## src/rtl/pin_deck_sequencer.sv

```systemverilog
// pin_deck_sequencer
// Turns raw pin-deck sensors and a ball-passed pulse into one roll pulse per
// ball, carrying the number of pins newly knocked down. Tracks frame and ball
// position (including the 10th-frame bonus balls), requests rack resets and,
// at game end, holds calculate_score for the downstream scorer.

module pin_deck_sequencer #(
    parameter int SETTLE_CYCLES = 16,
    parameter int RACK_CYCLES   = 32,
    parameter int SCORE_CYCLES  = 10
) (
    input  logic       clock,
    input  logic       reset,
    input  logic [9:0] pins_up,
    input  logic       ball_done,
    input  logic       new_game,
    output logic       roll,
    output logic [3:0] pin_count,
    output logic       calculate_score,
    output logic       rack_reset,
    output logic       game_start,
    output logic [3:0] frame,
    output logic [1:0] ball_in_frame,
    output logic       game_over,
    output logic       ball_ignored
);

    // State encoding
    localparam logic [2:0] ST_IDLE   = 3'd0;
    localparam logic [2:0] ST_SETTLE = 3'd1;
    localparam logic [2:0] ST_SAMPLE = 3'd2;
    localparam logic [2:0] ST_RACK   = 3'd3;
    localparam logic [2:0] ST_SCORE  = 3'd4;
    localparam logic [2:0] ST_DONE   = 3'd5;

    // One shared down-counter serves SETTLE, RACK and SCORE. SCORE loads one
    // extra count so that calculate_score rises only after the roll cycle.
    localparam int MAX_A = (SETTLE_CYCLES > RACK_CYCLES) ? SETTLE_CYCLES : RACK_CYCLES;
    localparam int MAX_B = (MAX_A > (SCORE_CYCLES + 1)) ? MAX_A : (SCORE_CYCLES + 1);
    localparam int CNT_W = $clog2(MAX_B + 1);

    localparam logic [CNT_W-1:0] SETTLE_LOAD = CNT_W'(SETTLE_CYCLES);
    localparam logic [CNT_W-1:0] RACK_LOAD   = CNT_W'(RACK_CYCLES);
    localparam logic [CNT_W-1:0] SCORE_LOAD  = CNT_W'(SCORE_CYCLES + 1);
    localparam logic [CNT_W-1:0] CNT_ONE     = CNT_W'(1);

    localparam logic [3:0] FIRST_FRAME = 4'd1;
    localparam logic [3:0] LAST_FRAME  = 4'd10;
    localparam logic [3:0] FULL_RACK   = 4'd10;
    localparam logic [9:0] ALL_PINS    = 10'h3FF;

    // Number of set bits in a 10-pin mask (result 0..10)
    function automatic logic [3:0] pop10(input logic [9:0] v);
        logic [3:0] c;
        c = 4'd0;
        for (int i = 0; i < 10; i++) begin
            c = c + {3'b000, v[i]};
        end
        return c;
    endfunction

    logic [2:0]       state_r;
    logic [CNT_W-1:0] cnt_r;
    logic [9:0]       standing_r;
    logic [9:0]       knocked_r;
    logic [3:0]       ball1_count_r;
    logic [3:0]       frame_r;
    logic [1:0]       ball_r;

    logic             roll_r;
    logic [3:0]       pin_count_r;
    logic             calc_r;
    logic             rack_reset_r;
    logic             game_start_r;
    logic             game_over_r;
    logic             ball_ignored_r;

    logic [3:0]       count_s;
    logic             strike_s;
    logic [4:0]       frame_sum_s;
    logic             adv_rack_s;
    logic             adv_end_s;
    logic [3:0]       nxt_frame_s;
    logic [1:0]       nxt_ball_s;

    // Pins knocked by the ball being reported, and frame-10 spare sum
    always_comb begin
        count_s     = pop10(knocked_r);
        strike_s    = (count_s == FULL_RACK);
        frame_sum_s = {1'b0, ball1_count_r} + {1'b0, count_s};
    end

    // Frame/ball advance decision applied when the roll is reported
    always_comb begin
        adv_rack_s  = 1'b0;
        adv_end_s   = 1'b0;
        nxt_frame_s = frame_r;
        nxt_ball_s  = ball_r;
        if (frame_r != LAST_FRAME) begin
            if (ball_r == 2'd1) begin
                if (strike_s) begin
                    adv_rack_s  = 1'b1;
                    nxt_frame_s = frame_r + 4'd1;
                    nxt_ball_s  = 2'd1;
                end else begin
                    nxt_ball_s  = 2'd2;
                end
            end else begin
                adv_rack_s  = 1'b1;
                nxt_frame_s = frame_r + 4'd1;
                nxt_ball_s  = 2'd1;
            end
        end else begin
            case (ball_r)
                2'd1: begin
                    adv_rack_s = strike_s;
                    nxt_ball_s = 2'd2;
                end
                2'd2: begin
                    if (ball1_count_r == FULL_RACK) begin
                        adv_rack_s = strike_s;
                        nxt_ball_s = 2'd3;
                    end else if (frame_sum_s == 5'd10) begin
                        adv_rack_s = 1'b1;
                        nxt_ball_s = 2'd3;
                    end else begin
                        adv_end_s  = 1'b1;
                    end
                end
                default: begin
                    adv_end_s = 1'b1;
                end
            endcase
        end
    end

    // Sequencer state machine with registered outputs
    always_ff @(posedge clock or posedge reset) begin
        if (reset) begin
            state_r        <= ST_IDLE;
            cnt_r          <= '0;
            standing_r     <= ALL_PINS;
            knocked_r      <= 10'd0;
            ball1_count_r  <= 4'd0;
            frame_r        <= FIRST_FRAME;
            ball_r         <= 2'd1;
            roll_r         <= 1'b0;
            pin_count_r    <= 4'd0;
            calc_r         <= 1'b0;
            rack_reset_r   <= 1'b0;
            game_start_r   <= 1'b0;
            game_over_r    <= 1'b0;
            ball_ignored_r <= 1'b0;
        end else begin
            // pulse outputs default low each cycle
            roll_r         <= 1'b0;
            pin_count_r    <= 4'd0;
            rack_reset_r   <= 1'b0;
            game_start_r   <= 1'b0;
            ball_ignored_r <= 1'b0;
            case (state_r)
                ST_IDLE: begin
                    if (ball_done) begin
                        state_r <= ST_SETTLE;
                        cnt_r   <= SETTLE_LOAD;
                    end else begin
                        state_r <= ST_IDLE;
                    end
                end
                ST_SETTLE: begin
                    ball_ignored_r <= ball_done;
                    if (cnt_r == CNT_ONE) begin
                        // settled: latch knocked pins; reappearing pins stay down
                        knocked_r  <= standing_r & ~pins_up;
                        standing_r <= standing_r & pins_up;
                        state_r    <= ST_SAMPLE;
                    end else begin
                        cnt_r      <= cnt_r - CNT_ONE;
                    end
                end
                ST_SAMPLE: begin
                    ball_ignored_r <= ball_done;
                    roll_r         <= 1'b1;
                    pin_count_r    <= count_s;
                    if (ball_r == 2'd1) begin
                        ball1_count_r <= count_s;
                    end else begin
                        ball1_count_r <= ball1_count_r;
                    end
                    frame_r <= nxt_frame_s;
                    ball_r  <= nxt_ball_s;
                    if (adv_end_s) begin
                        state_r <= ST_SCORE;
                        cnt_r   <= SCORE_LOAD;
                    end else if (adv_rack_s) begin
                        state_r      <= ST_RACK;
                        cnt_r        <= RACK_LOAD;
                        rack_reset_r <= 1'b1;
                        standing_r   <= ALL_PINS;
                    end else begin
                        state_r <= ST_IDLE;
                    end
                end
                ST_RACK: begin
                    ball_ignored_r <= ball_done;
                    if (cnt_r == CNT_ONE) begin
                        state_r <= ST_IDLE;
                    end else begin
                        cnt_r   <= cnt_r - CNT_ONE;
                    end
                end
                ST_SCORE: begin
                    ball_ignored_r <= ball_done;
                    if (cnt_r == CNT_ONE) begin
                        state_r     <= ST_DONE;
                        calc_r      <= 1'b0;
                        game_over_r <= 1'b1;
                    end else begin
                        calc_r      <= 1'b1;
                        cnt_r       <= cnt_r - CNT_ONE;
                    end
                end
                ST_DONE: begin
                    // ball_done is dropped silently here; new_game wins
                    if (new_game) begin
                        game_start_r <= 1'b1;
                        rack_reset_r <= 1'b1;
                        standing_r   <= ALL_PINS;
                        frame_r      <= FIRST_FRAME;
                        ball_r       <= 2'd1;
                        game_over_r  <= 1'b0;
                        state_r      <= ST_RACK;
                        cnt_r        <= RACK_LOAD;
                    end else begin
                        state_r      <= ST_DONE;
                    end
                end
                default: begin
                    state_r <= ST_IDLE;
                end
            endcase
        end
    end

    assign roll            = roll_r;
    assign pin_count       = pin_count_r;
    assign calculate_score = calc_r;
    assign rack_reset      = rack_reset_r;
    assign game_start      = game_start_r;
    assign frame           = frame_r;
    assign ball_in_frame   = ball_r;
    assign game_over       = game_over_r;
    assign ball_ignored    = ball_ignored_r;

endmodule

```

## config.mk

```make
export PLATFORM = ihp-sg13g2
export DESIGN_NAME = pin_deck_sequencer
export DESIGN_NICKNAME = d
export VERILOG_FILES = /design/src/rtl/pin_deck_sequencer.sv
export SDC_FILE = /design/constraint.sdc
export NUM_CORES = 1
export LEC_CHECK = 0
export BUFFER_PORTS_ARGS = -buffer_cell sg13g2_buf_1
export CORE_MARGIN = 20
export CORE_UTILIZATION = 35
export CTS_CLUSTER_DIAMETER = 30
export DETAILED_ROUTE_END_ITERATION = 7
export PLACE_DENSITY = 0.64
export RECOVER_POWER = 25
export SLEW_MARGIN = 20
export SYNTH_ARGS = -nofsm -noshare
export SYNTH_HDL_FRONTEND = slang
export SYNTH_SLANG_ARGS = --single-unit
```

## constraint.sdc

```tcl
create_clock -name clock -period 2.25 [get_ports clock]
set_clock_uncertainty 0.05 [all_clocks]
set_input_delay 0.1125 -clock clock [delete_from_list [all_inputs] [get_ports clock]]
set_output_delay 0.1125 -clock clock [all_outputs]
set_load 0.01 [all_outputs]
```

==> flow_metrics.env <==
export IMPL_outcome="complete, no violations"
export IMPL_clock_latency_ns=0.24
export IMPL_hold_path_class="in2reg"
export IMPL_avgSynthCellArea_um2=15.1
export IMPL_syn_to_final_growth_pct=14.5
export IMPL_crit_chain="xnor2_1, xnor2_1, buf_2, a21o_1, nand4_1, xnor2_1, a21o_1, a221oi_1, mux2_2, a21o_1, or2_1, a221oi_1, a21oi_1"
export IMPL_die_y_um=161
export IMPL_ant_nets=0
export IMPL_cts_htree_levels=3
export IMPL_cp_buffers_inverters=1
export IMPL_setup_viol=0
export IMPL_startpoint="knocked_r[5]"
export IMPL_hold_viol_final=0
export IMPL_final_cell_mix="buf_1, nor2_1, dfrbpq_1"
export IMPL_hpwlAfterDp_um=7020
export IMPL_timing_fmax_mhz=453
export IMPL_final_common_cell="buf_1"
export IMPL_required_ns=2.32
export IMPL_worstReg2RegStart="knocked_r[5]"
export IMPL_drc_errors=0
export IMPL_clk_pin_slew_ns=0.05
export IMPL_cp_data_arrival_time_ns=2.28
export IMPL_cts_tree="done"
export IMPL_drv_slew=0
export IMPL_grt_usage=0.0493
export IMPL_path_max_fanout=5
export IMPL_period_share=0.981
export IMPL_wl_metal3_um=3900
export IMPL_synth_nets=352
export IMPL_highest_layer="Metal4"
export IMPL_period_needed_ns=2.21
export IMPL_die_x_um=161
export IMPL_setup_tns_ns=0
export IMPL_cts_path_max_buffers=2
export IMPL_grt_antenna_before_repair=0
export IMPL_wl_metal2_um=5140
export IMPL_ys_seq_area_frac=0.469
export IMPL_grt_max_degree=9
export IMPL_stdcell_area_um2=5860
export IMPL_dp_cells=392
export IMPL_start_util=0.362
export IMPL_detail_route_wl_per_cell_um=22.0
export IMPL_wirelength_um=9230
export IMPL_core_area_um2=14100
export IMPL_syn_cell_area_um2=5110
export IMPL_dr_pass1_iters=4
export IMPL_max_slew_margin_rel=0.880
export IMPL_drv_cap=0
export IMPL_synth_seq_cells=49
export IMPL_rsz0062_at_grt="yes"
export IMPL_cp_end_kind="flop"
export IMPL_placed_area_um2=5520
export IMPL_tightest_slew_ns=0.300
export IMPL_cts_sinks=49
export IMPL_critPathSlowestCell="mux2_2"
export IMPL_ys_warnings_count=1
export IMPL_yosysUniqueCellTypes=31
export IMPL_antennaDiodeCount=0
export IMPL_rows=31
export IMPL_routabilityCongestion=0.484
export IMPL_drive_gt1_frac=0.102
export IMPL_root_buffer="buf_4"
export IMPL_layout_cells_non_filler=420
export IMPL_pin_count=30
export IMPL_die_area_um2=25900
export IMPL_routed_via_density=5.87
export IMPL_vias=2467
export IMPL_drv_fanout=0
export IMPL_cp_start_kind="flop"
export IMPL_taps=0
export IMPL_critPathKind="reg2reg"
export IMPL_grt_overflow=0
export IMPL_cts_buffers=9
export IMPL_hold_start="pins_up[4]"
export IMPL_port_buffers=29
export IMPL_dr_wl_metal4_um=180
export IMPL_nNetsFinal=429
export IMPL_whs_ns=0.0335
export IMPL_grt_pass1_wl_um=14800
export IMPL_cp_top_family="compound AO/OA/AOI/OAI gates"
export IMPL_max_stage_delay_ns=0.24
export IMPL_syn_inst=338
export IMPL_dr_first_iter_drc_count=150
export IMPL_grt_pass1_vias=2469
-- state kept, by name, summed over array words and instances, names as in the netlist --
register         count
frame                4
game_over            1
rack_reset           1
standing_r          10
game_start           1
pin_count            4
ball_in_frame        2
state_r              3
ball1_count_r        4
cnt_r                6
ball_ignored         1
roll                 1
calculate_score      1
knocked_r           10
-- repair_timing --
action | in CTS | in global routing
hold buffers | 1 | 0
endpoints found under the setup margin | 16 | 23
gates resized for setup | 2 | 16
endpoints found under the hold margin | 1 | 0
setup buffers | 7 | 4
pin swaps | 5 | 21
-- through the flow --
| step | setup WS (ns) | utilization |
|---|---|---|
| CTS | 0.00185 | 0.409 |
| detailed placement | -0.0325 | 0.391 |
| global placement | 0.0117 | 0.391 |
| finish | 0.0436 | 0.415 |
| global route | -0.140 | 0.415 |
| floorplan | 0.00423 | - |
-- Yosys cell counts --
cell type / count / area share
nor2b_1: 2 / 0.0035
a22oi_1: 3 / 0.0064
nor3_2: 2 / 0.0064
and4_2: 1 / 0.0032
nand2_1: 26 / 0.037
xnor2_1: 16 / 0.045
xor2_1: 3 / 0.0085
buf_4: 1 / 0.0028
and3_1: 4 / 0.0099
o21ai_1: 23 / 0.041
or3_1: 2 / 0.0050
nor4_1: 1 / 0.0021
inv_1: 21 / 0.022
a21o_1: 17 / 0.042
a21oi_2: 3 / 0.0085
mux4_1: 1 / 0.0074
nand2b_2: 1 / 0.0028
nand4_1: 7 / 0.015
nand3b_1: 2 / 0.0050
nor2_1: 58 / 0.082
dfrbpq_1: 49 / 0.47
nor3_1: 19 / 0.034
a221oi_1: 5 / 0.014
mux2_1: 1 / 0.0035
nand2b_1: 7 / 0.012
nand3_1: 7 / 0.012
and2_1: 9 / 0.016
or2_1: 10 / 0.018
a21oi_1: 26 / 0.046
buf_1: 10 / 0.014
mux2_2: 1 / 0.0039
-- cells by family (layout without fill, tap and decap cells) --
kind of cell              Yosys count  in the layout  synth area share
and+or+nand+nor                   158            158             0.264
xor gates and xnor gates           19             19            0.0539
DFF                                49             49             0.469
muxes                               3              3            0.0149
buffers and inverters              32            114            0.0394
AOI/OAI and AO/OA                  77             77             0.158
-- worst paths after layout --
check                                  end  slack, ns  cells past startpoint
max                               cnt_r[1]       0.04                     13
min                           knocked_r[4]       0.03                      3
max reg2reg                       cnt_r[1]       0.04                     13
min reg2reg                calculate_score       0.25                      2
max in group asynchronous     pin_count[1]       1.46                      4
min in group asynchronous    standing_r[5]       0.16                      2
-- worst min-delay path: stages --
cell and delay, ns:
buf_1 0.06, nor3_1 0.04, a21o_1 0.08
-- final cells by class --
cell class | instances | area, um^2
Inverter | 21 | 114
Timing Repair Buffer | 77 | 610
Multi-Input combinational cell | 257 | 2560
Clock inverter | 7 | 38.1
Fill cell | 935 | 8260
Sequential cell | 49 | 2400
Clock buffer | 9 | 131
-- routing by layer --
layer | track usage | up-vias
Metal5 | 0 | -
Metal4 | 0 | 0
Metal3 | 0.0742 | 31
Metal2 | 0.130 | 1086
Metal1 | - | 1350
Power is left out: the tool's default activity adds up to more than one toggle a clock period on the data nets, which glitch-free logic cannot reach.
